## src/rtl/interlock_pkg.sv

```systemverilog
// Shared constants and channel numbering for the 8x8 interlock output monitor.
package interlock_pkg;

  localparam int unsigned N_PCH = 8;
  localparam int unsigned N_CH  = 28;
  localparam int unsigned N_TOT = N_PCH + N_CH;

  typedef logic [5:0] ch_idx_t;

  typedef enum logic {
    BANK_P = 1'b0,
    BANK_O = 1'b1
  } bank_t;

  // Power bank maps to 1..8, output bank to 9..36.
  function automatic ch_idx_t ch_num(bank_t bank, int unsigned idx);
    return (bank == BANK_P) ? ch_idx_t'(idx) : ch_idx_t'(N_PCH + idx);
  endfunction

endpackage

```

## src/rtl/rb_channel.sv

```systemverilog
// One readback channel: synchronizer, matched command delay, persistent-mismatch
// counter and the latched fault bit with set-over-clear priority.
module rb_channel #(
  parameter int unsigned SYNC_STAGES     = 2,
  parameter int unsigned MISMATCH_CYCLES = 1000
) (
  input  logic clk,
  input  logic rst,
  input  logic cmd,
  input  logic fb,
  input  logic clr_fault,
  output logic fault,
  output logic fault_nxt,
  output logic set
);

  localparam int unsigned CW = (MISMATCH_CYCLES > 1) ? $clog2(MISMATCH_CYCLES) : 1;
  localparam logic [CW-1:0] CNT_MAX = CW'(MISMATCH_CYCLES - 1);

  logic [SYNC_STAGES-1:0] fb_q;
  logic [SYNC_STAGES-1:0] cmd_q;
  logic [CW-1:0]          cnt;
  logic                   mis;
  logic                   clr_ok;

  assign mis       = cmd_q[SYNC_STAGES-1] ^ fb_q[SYNC_STAGES-1];
  assign set       = mis && (cnt == CNT_MAX);
  // Only a channel that is quiet and has a zeroed counter may be cleared.
  assign clr_ok    = clr_fault && !mis && (cnt == '0);
  assign fault_nxt = set | (fault & ~clr_ok);

  always_ff @(posedge clk or posedge rst) begin
    if (rst) begin
      fb_q  <= '0;
      cmd_q <= '0;
      cnt   <= '0;
      fault <= 1'b0;
    end else begin
      fb_q  <= {fb_q[SYNC_STAGES-2:0], fb};
      cmd_q <= {cmd_q[SYNC_STAGES-2:0], cmd};
      if (!mis)
        cnt <= '0;
      else if (cnt != CNT_MAX)
        cnt <= cnt + 1'b1;
      fault <= fault_nxt;
    end
  end

endmodule

```

## src/rtl/out_readback_monitor.sv

```systemverilog
// Output readback monitor: 36 readback channels, first-fault encoder and the
// registered any_fault/kill shutdown outputs.
module out_readback_monitor
  import interlock_pkg::*;
#(
  parameter int unsigned SYNC_STAGES     = 2,
  parameter int unsigned MISMATCH_CYCLES = 1000
) (
  input  logic         pclk_50M,
  input  logic         rst,
  input  logic [1:8]   eoutP,
  input  logic [1:28]  eout,
  input  logic [1:8]   fbP,
  input  logic [1:28]  fb,
  input  logic         clr_fault,
  output logic [1:8]   faultP,
  output logic [1:28]  fault,
  output logic         any_fault,
  output logic         kill,
  output logic [5:0]   first_ch
);

  logic [1:N_TOT] fault_all;
  logic [1:N_TOT] nxt_all;
  logic [1:N_TOT] set_all;
  ch_idx_t        enc;
  logic           nxt_any;

  for (genvar p = 1; p <= N_PCH; p++) begin : g_pch
    localparam int unsigned CH = int'(ch_num(BANK_P, p));
    rb_channel #(
      .SYNC_STAGES    (SYNC_STAGES),
      .MISMATCH_CYCLES(MISMATCH_CYCLES)
    ) u_ch (
      .clk      (pclk_50M),
      .rst      (rst),
      .cmd      (eoutP[p]),
      .fb       (fbP[p]),
      .clr_fault(clr_fault),
      .fault    (fault_all[CH]),
      .fault_nxt(nxt_all[CH]),
      .set      (set_all[CH])
    );
  end

  for (genvar j = 1; j <= N_CH; j++) begin : g_ch
    localparam int unsigned CH = int'(ch_num(BANK_O, j));
    rb_channel #(
      .SYNC_STAGES    (SYNC_STAGES),
      .MISMATCH_CYCLES(MISMATCH_CYCLES)
    ) u_ch (
      .clk      (pclk_50M),
      .rst      (rst),
      .cmd      (eout[j]),
      .fb       (fb[j]),
      .clr_fault(clr_fault),
      .fault    (fault_all[CH]),
      .fault_nxt(nxt_all[CH]),
      .set      (set_all[CH])
    );
  end

  assign faultP  = fault_all[1:N_PCH];
  assign fault   = fault_all[N_PCH+1:N_TOT];
  assign nxt_any = |nxt_all;

  always_comb begin
    enc = '0;
    for (int unsigned k = 1; k <= N_TOT; k++) begin
      if (set_all[k] && (enc == '0))
        enc = ch_idx_t'(k);
    end
  end

  always_ff @(posedge pclk_50M or posedge rst) begin
    if (rst) begin
      any_fault <= 1'b0;
      kill      <= 1'b0;
      first_ch  <= '0;
    end else begin
      any_fault <= nxt_any;
      kill      <= nxt_any;
      if (!nxt_any)
        first_ch <= '0;
      else if ((first_ch == '0) && (|set_all))
        first_ch <= enc;
    end
  end

endmodule

```

## config.mk

```make
export PLATFORM = asap7
export DESIGN_NAME = out_readback_monitor
export DESIGN_NICKNAME = d
export VERILOG_FILES = /design/src/rtl/interlock_pkg.sv /design/src/rtl/rb_channel.sv /design/src/rtl/out_readback_monitor.sv
export SDC_FILE = /design/constraint.sdc
export NUM_CORES = 1
export LEC_CHECK = 0
export ABC_AREA = 1
export BUFFER_PORTS_ARGS = -buffer_cell BUFx2_ASAP7_75t_R
export CAP_MARGIN = 30
export CELL_PAD_IN_SITES_DETAIL_PLACEMENT = 1
export CELL_PAD_IN_SITES_GLOBAL_PLACEMENT = 1
export CORE_UTILIZATION = 46
export CORNER = TC
export DETAILED_ROUTE_END_ITERATION = 8
export PLACE_DENSITY = 0.85
export SLEW_MARGIN = 20
export SYNTH_ARGS = -nofsm -noshare
export SYNTH_HDL_FRONTEND = slang
export SYNTH_SLANG_ARGS = --single-unit
```

## constraint.sdc

```tcl
# times in ps, capacitances in fF
create_clock -name pclk_50M -period 1660 [get_ports pclk_50M]
set_clock_uncertainty 15 [all_clocks]
set_input_delay 166 -clock pclk_50M [delete_from_list [all_inputs] [get_ports pclk_50M]]
set_output_delay 166 -clock pclk_50M [all_outputs]
set_load 2 [all_outputs]
```

== Yosys cells after proc, flatten, opt, wreduce, memory -nomap -nowiden ==
Cells that the tools add are included.

* Flip-flop bits (word level): 547
* Output and inout port bits: 44

* Add/subtract/negate cells: 36
* Eq/ne operators: 109
* Mux-type cells: 110
* Bitwise gates (word level): 144
* Reduce and logical (&&, ||, !) cells: 254

{| class="wikitable"
|+ Operators with widths
! kind !! count
|-
| 10-bit 2-to-1 mux || 72
|-
| 10-bit by 1-bit adder with 10-bit output, second input constant || 36
|-
| 10-bit equality test, second input constant || 36
|-
| 10-bit logical NOT || 36
|-
| 10-bit inequality test, second input constant || 36
|-
| 6-bit logical NOT || 36
|-
| 6-bit 2-to-1 mux || 36
|-
| 1-bit logical AND || 144
|-
| 2-bit inequality test, second input constant || 36
|-
| 36-bit OR reduction || 2
|-
| 1-bit AND || 36
|-
| 1-bit logical NOT || 36
|-
| 1-bit NOT || 36
|-
| 1-bit OR || 36
|-
| 1-bit bitwise XOR || 36
|-
| 2-bit 2-to-1 mux || 1
|-
| 2-bit by 1-bit inequality test with 1-bit output, second input constant || 1
|-
| 1-bit 2-to-1 mux || 1
|}

== Longest topological paths before layout ==
Gate-level depths: netlist of the first run.

* Depth after elaboration: 110
* Depth in mapped cells: 54
* Depth with buffers taken out: 54

== Hierarchy ==
From an unflattened synthesis of the first run, not the netlist that was laid out.

* Cell total of the unflattened synthesis: 3283
* Area total of the unflattened synthesis: 475.716 µm²

{| class="wikitable"
|+ Modules (own cells, without submodules)
! module !! times used !! cells an instance !! area each (µm²)
|-
| rb_channel || 36 || 81 || 12.174
|-
| out_readback_monitor || 1 || 367 || 37.441
|}

== Least setup slack after synthesis of the first run ==
OpenSTA, ideal clock, no wires.

* Path type: register to register
* Start point: reg g_pch[3].u_ch.cnt[0]
* End point: reg first_ch[2]
* Library setup time: 25.9 ps
* Arrival: 1105.2 ps
* Data required time: 1619.1 ps
* Slack: 513.9 ps
* Cell stages (with the launch flop): 49
* Buffers on the path: 0
* Period minus slack after synthesis: 1146.1 ps
* Cells stage by stage: DFFASRHQNx1 -> NOR2x2 -> NAND2x1 -> NOR2x1 -> NAND2x1 -> NAND3x2 -> NOR2x2 -> AOI21x1 -> NAND2x2 -> NOR2x1 -> AOI21x1 -> AOI21x1 -> NAND2x2 -> OAI21x1 -> NOR3x1 -> AOI21x1 -> NAND2x2 -> NOR3x2 -> [13 not listed] -> NOR2x2 -> NAND2x1 -> NAND2x1 -> NOR3x1 -> AOI21x1 -> AOI21x1 -> NAND2x2 -> NOR2x1 -> INVx2 -> OAI21x1 -> NOR2x1 -> INVx2 -> NOR2x2 -> AOI21x1 -> AOI21x1 -> AND2x4 -> AOI21x1 -> OAI21x1

* Cells in the longest elaborated chain, start to end: 105

{| class="wikitable"
|+ Ends and longest elaborated chain
! what !! line !! source
|-
| from (decl) || rb_channel.sv:22 || <nowiki>logic [CW-1:0] cnt;</nowiki>
|-
| from (signal assigned) || rb_channel.sv:44 || <nowiki>cnt <= cnt + 1'b1;</nowiki>
|-
| 10-bit equality test || rb_channel.sv:27 || <nowiki>assign set = mis && (cnt == CNT_MAX);</nowiki>
|-
| 1-bit logical AND || rb_channel.sv:27 ||
|-
| 1-bit logical AND || out_readback_monitor.sv:70 || <nowiki>if (set_all[k] && (enc == '0))</nowiki>
|-
| 6-bit 2-to-1 mux || out_readback_monitor.sv:70 ||
|-
| 6-bit logical NOT || out_readback_monitor.sv:70 ||
|-
| 1-bit logical AND || out_readback_monitor.sv:70 ||
|-
| 6-bit 2-to-1 mux || out_readback_monitor.sv:70 ||
|-
| 6-bit logical NOT || out_readback_monitor.sv:70 ||
|-
| [89 not listed] || -- ||
|-
| 6-bit logical NOT || out_readback_monitor.sv:70 ||
|-
| 1-bit logical AND || out_readback_monitor.sv:70 ||
|-
| 6-bit 2-to-1 mux || out_readback_monitor.sv:70 ||
|-
| 6-bit logical NOT || out_readback_monitor.sv:70 ||
|-
| 1-bit logical AND || out_readback_monitor.sv:70 ||
|-
| 6-bit 2-to-1 mux || out_readback_monitor.sv:70 ||
|-
| 6-bit 2-to-1 mux || out_readback_monitor.sv:85 || <nowiki>else if ((first_ch == '0) && (|set_all))</nowiki>
|-
| 6-bit 2-to-1 mux || out_readback_monitor.sv:83 || <nowiki>if (!nxt_any)</nowiki>
|-
| to (signal assigned) || out_readback_monitor.sv:86 || <nowiki>first_ch <= enc;</nowiki>
|-
| to (decl) || out_readback_monitor.sv:20 || <nowiki>output logic [5:0] first_ch</nowiki>
|}

Parallel ways exist; a longest one is shown, timed or not. The select of a mux whose other input is x is not followed.
A chain may end at the register's enable or synchronous reset.

== Worst setup path after layout of the first run ==
* Start point: reg g_pch[2].u_ch.cmd_q[1]
* End point: reg first_ch[5]

* Cells in the longest elaborated chain, start to end: 108

{| class="wikitable"
|+ Ends and longest elaborated chain
! what !! line !! source
|-
| from (decl) || rb_channel.sv:21 || <nowiki>logic [SYNC_STAGES-1:0] cmd_q;</nowiki>
|-
| from (signal assigned) || rb_channel.sv:40 || <nowiki>cmd_q <= {cmd_q[SYNC_STAGES-2:0], cmd};</nowiki>
|-
| 1-bit bitwise XOR * || rb_channel.sv:26 || <nowiki>assign mis = cmd_q[SYNC_STAGES-1] ^ fb_q[SYNC_STAGES-1];</nowiki>
|-
| 1-bit logical AND || rb_channel.sv:27 ||
|-
| 1-bit logical AND || out_readback_monitor.sv:70 ||
|-
| 2-bit 2-to-1 mux || out_readback_monitor.sv:70 ||
|-
| 6-bit logical NOT || out_readback_monitor.sv:70 ||
|-
| 1-bit logical AND || out_readback_monitor.sv:70 ||
|-
| 6-bit 2-to-1 mux || out_readback_monitor.sv:70 ||
|-
| 6-bit logical NOT || out_readback_monitor.sv:70 ||
|-
| [92 not listed] || -- ||
|-
| 6-bit logical NOT || out_readback_monitor.sv:70 ||
|-
| 1-bit logical AND || out_readback_monitor.sv:70 ||
|-
| 6-bit 2-to-1 mux || out_readback_monitor.sv:70 ||
|-
| 6-bit logical NOT || out_readback_monitor.sv:70 ||
|-
| 1-bit logical AND || out_readback_monitor.sv:70 ||
|-
| 6-bit 2-to-1 mux || out_readback_monitor.sv:70 ||
|-
| 6-bit 2-to-1 mux || out_readback_monitor.sv:85 ||
|-
| 6-bit 2-to-1 mux || out_readback_monitor.sv:83 ||
|}

Every way passes the cells marked *; elsewhere a longest branch is shown, timed or not. The select of a mux whose other input is x is not followed.

==> results of run 1 <==
## cell usage after synthesis, types with 12 or more instances
| library cell | instances |
|---|---|
| AND2x2 | 146 |
| AND3x1 | 297 |
| AND4x1 | 25 |
| AND5x1 | 88 |
| AO21x1 | 132 |
| AOI21x1 | 55 |
| BUFx2 | 59 |
| DFFASRHQNx1 | 547 |
| INVx1 | 612 |
| INVx2 | 19 |
| NAND2x1 | 284 |
| NAND2x2 | 21 |
| NAND3x1 | 32 |
| NOR2x1 | 245 |
| NOR2x2 | 31 |
| NOR3x1 | 12 |
| OA211x2 | 41 |
| OA21x2 | 97 |
| OAI21x1 | 85 |
| OR3x1 | 76 |
| OR4x1 | 29 |
| XOR2x2 | 43 |
## flip-flops by register name (all words and copies together), names as in the netlist
name	count
first_ch	6
g_ch.u_ch.cmd_q	56
g_ch.u_ch.cnt	280
g_ch.u_ch.fault	28
g_ch.u_ch.fb_q	56
g_pch.u_ch.cmd_q	16
g_pch.u_ch.cnt	80
g_pch.u_ch.fault	8
g_pch.u_ch.fb_q	16
kill	1
## layer usage
| layer | vias up | routed length [um] |
|---|---|---|
| M7 | - | 0 |
| M6 | 0 | 0 |
| M5 | 0 | 144 |
| M4 | 135 | 554 |
| M3 | 984 | 4110 |
| M2 | 15362 | 2890 |
| M1 | 10415 | - |
## worst max path at each step
stage | from | end | slack [ps] | cells past startpoint
final | g_pch[2].u_ch.cmd_q[1] | first_ch[5] | 401 | 46
after CTS | g_pch[2].u_ch.cmd_q[1] | first_ch[5] | 402 | 48
after global routing | g_pch[2].u_ch.cmd_q[1] | first_ch[5] | 343 | 48
after floorplan | g_pch[3].u_ch.cnt[0] | first_ch[2] | 514 | 48
after global placement | g_pch[2].u_ch.fb_q[1] | first_ch[2] | 430 | 48
after detailed placement | g_pch[2].u_ch.fb_q[1] | first_ch[2] | 405 | 47
## cell type report
type                       count  area share [%]
clock inverter                 8           0.159
timing repair buffer         128            2.09
clock buffer                  50            2.63
multi-input combinational   1774            37.9
inverter                     632            6.00
tap                          278            1.73
sequential                   547            44.4
tie                          547            5.12
## where the power goes
group | leakage [nW] | internal [W] | switching [W]
registers | 84.3 | 0.000270 | 0.0000136
clock network | 19.7 | 0.000156 | 0.000136
logic | 232 | 0.0000351 | 0.0000505
total | 336 | 0.000461 | 0.000200
## worst max-delay path, delay by kind of cell, from the launching register on
kind                   cells  cell delay, ps
AO/OA/AOI/OAI             17             473
XOR/XNOR                   1              56
buffers and inverters      3              51
flip-flops                 1              62
AND/OR/NAND/NOR           25             558
## cells by family after synthesis
kind of cell	Yosys count
xor+xnor	49
simple gates	1304
compound gates	421
buf+inv	694
flops	547
other cells	1
## stage by stage
stage / setup WS (ps) / instance area, um2 / cells / hold slack [ps] / util, %
after global routing: 343 / 467 / 3964 / 23.6 / 51.9
after detailed placement: 405 / 454 / 3905 / 32.1 / 50.4
after floorplan: 514 / 441 / 3562 / 31.6 / -
after global placement: 430 / 454 / 3905 / 31.7 / 50.4
final: 401 / 467 / 3964 / 21.8 / 51.9
after CTS: 402 / 467 / 3963 / 20.9 / 51.8
## layout by cell type (no fill, tap or decap), types with 43 or more instances in the layout
cell type	netlist	final
XOR2x2	43	43
AND5x1	88	88
AOI21x1	55	55
OAI21x1	85	85
AND3x1	297	297
BUFx2	59	124
AND2x2	146	146
NOR2x1	245	245
OR3x1	76	76
NAND2x1	284	284
INVx1	612	611
OA21x2	97	97
DFFASRHQNx1	547	547
AO21x1	132	132
TIEHIx1	1	547
==> flow_summary.yaml, run 1 <==
global_route:
  top_usage_layer: "M2"
  use_m2_pct: 21.1
  grt_pass1_vias: 26039
  grt_max_degree: 94
  overflow: 0
  grt_util_all_layers_pct: 8.98
  grt_pass1_wl_mm: 12.6
  use_m3_pct: 20.0
  use_m4_pct: 1.16
clock_network:
  cts_max_path_buffers: 3
  cts-root-buf: "BUFx8"
  cts_buffers: 31
  cts_tree: "built"
  cts_repair_resize_count: 0
  clock_latency_ps: 110
  hold_buffers: 0
  cts_num_sinks: 547
  cts_setup_buffers: 0
  clk_pin_slew_ps: 17
  cts_max_level: 1
sta:
  rsz0062_at_grt: "no"
  tightest_slew_ps: 261
  fin_crit_ps: 1259
  fmax_ghz: 0.795
  maxSlewViolCount: 0
  slew_headroom_pct: 18.4
  fin_crit_sh_pct: 75.8
  timing.final.hold_violations: 0
  setup_viol: 0
  setup-tns-final_ps: 0
power_and_ir_drop:
  ir_worst_vdd_v: 0.00112
  finalPower_w: 0.000661
  pwr_density_cell_nw_per_um2: 1420
  p_leak_nw: 336
drt:
  drc: 0
  wl_per_cell_um: 1.94
  ant_nets: 0
  firstDrtPassIters: 4
  wirelength_mm: 7.70
  drt_iter0_drc: 714
  vias: 26896
  via_per_inst: 6.79
floorplanning:
  die_x_um: 32.1
  die_h_um: 32.1
  rows: 111
  start_util_pct: 46.3
  io_pins: 119
  core_um2: 901
  die_area_um2: 1030
synth:
  synth_largest_area_cell: "DFFASRHQNx1"
  synth_warnings: 1
  synthAdderAreaFrac_pct: 0
  synth_xor_area_share_pct: 1.89
  syn-cell-area_um2: 417
  avgSynthCellArea_um2: 0.138
  synth_cell_types: 38
  synth_seq_area_share_pct: 49.7
  synth-simple-area-share_pct: 29.9
  async_flop_share_pct: 100
  synth-seq-cells: 547
  ys.flop_type: "DFFASRHQNx1"
  synth.area.top_cells: "DFFASRHQNx1, INVx1, AND3x1"
  synth_compound_area_share_pct: 10.6
  syn_inst: 3016
  synth_top_area_share_pct: 49.7
  synth_comb_area_leader: "simple AND/OR/NAND/NOR gates"
setup_path:
  r2r_start: "g_pch[2].u_ch.cmd_q[1]"
  crit_fanout: 11
  cp_slowest_cell: "DFFASRHQNx1"
  crit_path_frequent_cell: "AOI21x1"
  start_kind: "flip-flop"
  crit_path_end_kind: "flip-flop"
  ff2ff_path_depth: 46
  slowest_delay_ps: 62
  critPathKind: "reg -> reg"
  r2r-end: "first_ch[5]"
  arrival_ps: 1327
  r2r_setup_slack_ps: 401
  critPathRequiredTime_ps: 1728
layout:
  diodes: 0
  multi_input_area_um2: 177
  final_nets: 3736
  fillers: 6216
  seqCellArea_um2: 207
  drive_gt1_share_pct: 16.3
  area_growth_pct: 12.1
worst_hold_path:
  hp-start: "g_ch[3].u_ch.cmd_q[0]"
  hold_path_depth: 1
  min_to: "g_ch[3].u_ch.cmd_q[1]"
  hold_class: "reg -> reg"
status:
  outcome: "completed"
placed_design:
  hpwl_mm: 5.92
  io_buffers: 118
  gp_congestion: 0.559
flow_run:
  cap_viol_max_count: 0
No activity file was read; power rests on OpenSTA's default activity.
==> run 2: changes to the inputs <==
- ABC_AREA: 1 -> 0
- CORE_UTILIZATION: 46 -> 47
- clock period: 1660 -> 1020 ps (I/O delays scaled with it)
==> flow_summary.yaml, run 2 <==
synth:
  avgSynthCellArea_um2: 0.157
  ys_top_cells_by_count: "DFFASRHQNx1, INVx1, OR3x1, AND3x1, NAND2x1"
  synth_top_area_share_pct: 52.6
  synth_largest_area_cell: "DFFASRHQNx1"
  ys.flop_type: "DFFASRHQNx1"
  synth-seq-cells: 547
  syn-cell-area_um2: 394
  synth_warnings: 1
  synth_seq_area_share_pct: 52.6
  synth.area.top_cells: "DFFASRHQNx1, OR3x1, AND3x1"
  async_flop_share_pct: 100
  synth_most_common_cell: "DFFASRHQNx1"
  syn_inst: 2507
  synth_cell_types: 43
setup_path:
  crit_fanout: 21
  crit_chain: "OR3x1 > OR5x1 > AND4x1 > AO21x2 > OA211x2 > OA21x2 > OR3x1 > OR5x1 > AND3x1 > OR5x1 > AND4x2 > OA211x2 > OR2x2 > OR4x1 > OAI21x1 > OR4x1 > AND5x1 > OA22x2"
  cp_slowest_cell: "DFFASRHQNx1"
  critPathKind: "reg -> reg"
  arrival_ps: 1000
  slowest_delay_ps: 78
  crit_path_end_kind: "flip-flop"
  r2r_setup_slack_ps: 83
  critPathLaunch: "g_pch[6].u_ch.cnt[0]"
  path_delay_family: "simple AND/OR/NAND/NOR gates"
  start_kind: "flip-flop"
  crit_path_frequent_cell: "OR5x1"
  r2r-end: "first_ch[0]"
  path_depth: 18
  ff2ff_path_depth: 18
  cp-endpoint: "first_ch[0]"
  crit_buf_inv: 0
  critPathRequiredTime_ps: 1083
  r2r_start: "g_pch[6].u_ch.cnt[0]"
layout:
  top_register: "g_ch.u_ch.cnt"
  final_nets: 3355
  mostFrequentLayoutCells: "DFFASRHQNx1, TIEHIx1, BUFx2, INVx1, OR3x1"
  reg_top3: "g_ch.u_ch.cnt: 280 flops, g_pch.u_ch.cnt: 80 flops"
  area_growth_pct: 15.3
  fin_area_um2: 454
  diodes: 0
  largest_reg_flops: 280
  drive_gt1_share_pct: 22.7
global_route:
  grt_pass1_vias: 25116
  grt_max_degree: 129
  overflow: 0
  grt_util_all_layers_pct: 9.71
  grt_pass1_wl_mm: 12.7
drt:
  wl_per_cell_um: 2.21
  ant_nets: 0
  firstDrtPassIters: 4
  via_per_inst: 7.39
  drc: 0
  vias: 26375
  wirelength_mm: 7.90
  drt_iter0_drc: 735
worst_hold_path:
  hold_class: "in -> async"
floorplanning:
  io_pins: 119
  die_x_um: 31.0
  core_um2: 827
  die_h_um: 31.0
  rows: 106
  die_area_um2: 958
  start_util_pct: 47.7
sta:
  tightest_slew_ps: 248
  maxSlewViolCount: 0
  setup_viol: 0
  timing.final.hold_violations: 0
  rsz0062_at_grt: "no"
  slew_headroom_pct: 22.4
  fmax_ghz: 1.07
  setup-tns-final_ps: 0
  fin_crit_sh_pct: 91.9
  fin_crit_ps: 937
clock_network:
  cts_repair_resize_count: 0
  cts_max_level: 1
  cts-root-buf: "BUFx8"
  clk_pin_slew_ps: 18
  cts_num_sinks: 547
  cts_max_path_buffers: 3
  cts_tree: "built"
  clock_latency_ps: 108
  cts_buffers: 30
placed_design:
  hpwl_mm: 5.73
  gp_congestion: 0.593
  place_area_um2: 429
  io_buffers: 118
power_and_ir_drop:
  p_leak_nw: 319
  pwr_density_cell_nw_per_um2: 2500
  ir_worst_vdd_v: 0.00170
status:
  outcome: "completed"
flow_run:
  cap_viol_max_count: 0
## run 2: changes by cell type in the layout (fill, tap and decap cells not counted), sizes merged, moves of 52 or more
cell,change
OR3,+148
OR2,+100
INV,-398
BUF,+136
NAND2,-97
OA21,-52
NOR2,-208
XOR2,+60
AND2,-63
AND3,-84
## run 2: final cells by class
cell class | instances | area, um2
Tie cell | 547 | 23.9
Multi-Input combinational cell | 1651 | 171
Fill cell | 5399 | 373
Timing Repair Buffer | 271 | 20.8
Tap cell | 266 | 7.76
Clock inverter | 13 | 1.87
Sequential cell | 547 | 207
Clock buffer | 43 | 11.5
Inverter | 232 | 10.2
## run 2: logic make-up after synthesis
group / after synthesis / synth area share, %
flops: 547 / 52.6
simple gates: 1164 / 27.8
compound gates: 357 / 10.3
xor+xnor: 130 / 5.29
buf+inv: 308 / 4.03
other cells: 1 / 0.0111
## run 2: timing repair
action	CTS	global route
endpoints found under the hold margin	72	17
setup endpoints to repair	0	0
hold buffers	144	1
setup buffers	0	0
## run 2: worst min path at each step
stage / start / endpoint / slack (ps) / depth (start not counted)
5_1_grt: rst / g_pch[6].u_ch.fb_q[0] / 2 / 3
6_report: rst / g_pch[6].u_ch.fb_q[0] / 7 / 3
3_3_place_gp: g_pch[5].u_ch.cmd_q[0] / g_pch[5].u_ch.cmd_q[1] / 32 / 1
4_1_cts: rst / g_pch[6].u_ch.fb_q[0] / 5 / 2
2_1_floorplan: g_ch[10].u_ch.cmd_q[0] / g_ch[10].u_ch.cmd_q[1] / 32 / 1
3_5_place_dp: g_pch[8].u_ch.cmd_q[0] / g_pch[8].u_ch.cmd_q[1] / 32 / 1
## run 2: power breakdown
group	switching [W]	leakage (nW)	internal [W]
combinational	0.0000898	215	0.0000860
clock	0.000226	19.4	0.000244
sequential	0.0000369	84.5	0.000451
total	0.000353	319	0.000782
## run 2: tightest hold or removal path: cells and delay by family
kind	cells	cell delay [ps]
buffers and inverters	3	55
## run 2: metal layers
metal | vias to the layer above | routed length, um | global-route usage, %
M2 | 15272 | 2820 | 22.2
M6 | 0 | 0 | 0
M7 | - | 0 | 0
M1 | 9723 | - | -
M3 | 1248 | 4300 | 22.0
M5 | 0 | 176 | 1.56
M4 | 132 | 604 | 1.41
## run 2: stage by stage
stage | power [W] | setup WS (ps) | cells | hold WS, ps | utilization [%]
4_1_cts | 0.00114 | 91.7 | 3567 | 4.82 | 54.8
2_1_floorplan | 0.000637 | 145 | 3053 | 31.6 | -
6_report | 0.00113 | 82.6 | 3570 | 6.64 | 54.9
3_3_place_gp | 0.000658 | 118 | 3367 | 31.8 | 51.9
5_1_grt | 0.00117 | 65.0 | 3570 | 2.18 | 54.9
3_5_place_dp | 0.000663 | 104 | 3367 | 32.2 | 51.9
==> run 3: changes to the inputs <==
- CORE_UTILIZATION: 47 -> 45
- PLACE_DENSITY: 0.85 -> 0.82
==> flow_summary.yaml, run 3 (synthesis results as in run 2) <==
layout:
  mostFrequentLayoutCells: "DFFASRHQNx1, TIEHIx1, BUFx2, INVx1, OR3x1"
  largest_reg_flops: 280
  fillers: 5575
  reg_top3: "g_ch.u_ch.cnt: 280 flops, g_pch.u_ch.cnt: 80 flops"
  drive_gt1_share_pct: 22.7
  fin_area_um2: 454
  final_nets: 3356
  diodes: 0
  area_growth_pct: 15.1
  top_register: "g_ch.u_ch.cnt"
clock_network:
  cts_max_level: 1
  cts_setup_buffers: 0
  cts_buffers: 31
  cts_num_sinks: 547
  cts-root-buf: "BUFx8"
  clock_latency_ps: 108
  cts_max_path_buffers: 3
  cts_tree: "built"
  clk_pin_slew_ps: 16
floorplanning:
  die_h_um: 31.6
  die_x_um: 31.6
  core_um2: 869
  io_pins: 119
  rows: 109
  start_util_pct: 45.3
  die_area_um2: 998
setup_path:
  crit_buf_inv: 0
  r2r_setup_slack_ps: 83
  critPathKind: "reg -> reg"
  path_delay_family: "simple AND/OR/NAND/NOR gates"
  cp_slowest_cell: "DFFASRHQNx1"
  crit_fanout: 21
  critPathLaunch: "g_pch[6].u_ch.cnt[0]"
  critPathRequiredTime_ps: 1082
  ff2ff_path_depth: 18
  start_kind: "flip-flop"
  arrival_ps: 999
  crit_path_end_kind: "flip-flop"
  slowest_delay_ps: 78
  r2r-end: "first_ch[5]"
  crit_chain: "OR3x1 > OR5x1 > AND4x1 > AO21x2 > OA211x2 > OA21x2 > OR3x1 > OR5x1 > AND3x1 > OR5x1 > AND2x2 > AO31x2 > OR4x1 > AND5x1 > OR4x1 > OR4x1 > OA211x2 > AOI22x1"
  r2r_start: "g_pch[6].u_ch.cnt[0]"
drt:
  firstDrtPassIters: 4
  top_layer: "M5"
  ant_nets: 0
  vias: 26292
  wl_per_cell_um: 2.20
  routed-wl-m4_um: 593
  drt_iter0_drc: 801
  via_per_inst: 7.35
  wirelength_mm: 7.87
  dr_wl_m3_mm: 4.25
  drt-m2-wl_mm: 2.87
  drc: 0
global_route:
  grt_pass1_vias: 25005
  overflow: 0
  grt_max_degree: 136
  grt_util_all_layers_pct: 9.35
  grt_pass1_wl_mm: 12.7
power_and_ir_drop:
  seq_power_share_pct: 42.9
  intPower_w: 0.000790
  p_switching_w: 0.000348
  p_sw_share_pct: 30.6
  p_leak_nw: 319
  clkPwrFrac_pct: 41.7
  ir_worst_vdd_v: 0.00158
  pwr_density_cell_nw_per_um2: 2510
  finalPower_w: 0.00114
  combPwrFrac_pct: 15.3
placed_design:
  gp_congestion: 0.603
  io_buffers: 118
  hpwl_mm: 5.68
  place_area_um2: 430
sta:
  maxSlewViolCount: 0
  tightest_slew_ps: 193
  whs_ps: 10.5
  slew_headroom_pct: 39.6
  setup-tns-final_ps: 0
  fin_crit_ps: 937
  timing.final.hold_violations: 0
  fmax_ghz: 1.07
  rsz0062_at_grt: "no"
  setup_viol: 0
  fin_crit_sh_pct: 91.9
status:
  outcome: "completed"
worst_hold_path:
  hold_class: "in -> async"
flow_run:
  cap_viol_max_count: 0
-- run 3: cell types whose count changed in the layout (fill, tap and decap cells not counted), moves of 2 or more --
cell,before,now
INVx5,4,1
CKINVDCx5p33,2,0
INVx6,0,2
BUFx10,6,8
BUFx2,265,268
BUFx3,3,5
-- run 3: metrics by stage --
stage | setup WS [ps] | instances | util, %
finish | 82.6 | 3578 | 52.2
CTS | 94.7 | 3576 | 52.1
global route | 60.5 | 3578 | 52.2
floorplan | 145 | 3053 | -
detailed placement | 98.2 | 3375 | 49.4
global placement | 118 | 3375 | 49.4
-- run 3: worst max path at each step --
| stage | end | slack [ps] | cells past startpoint |
|---|---|---|---|
| 4_1_cts | first_ch[5] | 95 | 18 |
| 3_5_place_dp | first_ch[5] | 98 | 18 |
| 5_1_grt | first_ch[5] | 61 | 18 |
| 2_1_floorplan | first_ch[0] | 145 | 1 |
| 3_3_place_gp | first_ch[5] | 118 | 18 |
| 6_report | first_ch[5] | 83 | 18 |
-- run 3: per-layer routing --
layer / GRT usage (%) / vias up
M7: 0 / -
M6: 0 / 0
M5: 1.20 / 0
M4: 1.39 / 136
M3: 20.9 / 1166
M2: 21.8 / 15265
M1: - / 9725
-- run 3: area by class of cell --
class	count	area [um2]	share of cell area, %
clock buffer	48	12.2	2.68
clock inverter	9	0.816	0.180
inverter	232	10.2	2.26
multi-input combinational	1651	171	37.6
sequential	547	207	45.7
tap	273	7.96	1.75
tie	547	23.9	5.27
timing repair buffer	271	20.4	4.50
-- run 3: worst min-delay path, stage by stage --
cell and delay [ps]:
BUFx2 15, BUFx2 23, INVx8 20
-- run 3: timing repair --
action,CTS,global route
hold buffers,144,1
hold endpoints to repair,72,15
resized for setup,0,0
-- run 3: power groups by stage --
stage          Clock [W]  Sequential, W  Combinational, W
6_report        0.000475       0.000488          0.000174
5_1_grt         0.000500       0.000490          0.000185
4_1_cts         0.000482       0.000489          0.000174
3_3_place_gp           0       0.000497          0.000161
3_5_place_dp           0       0.000499          0.000164
2_1_floorplan          0       0.000495          0.000142
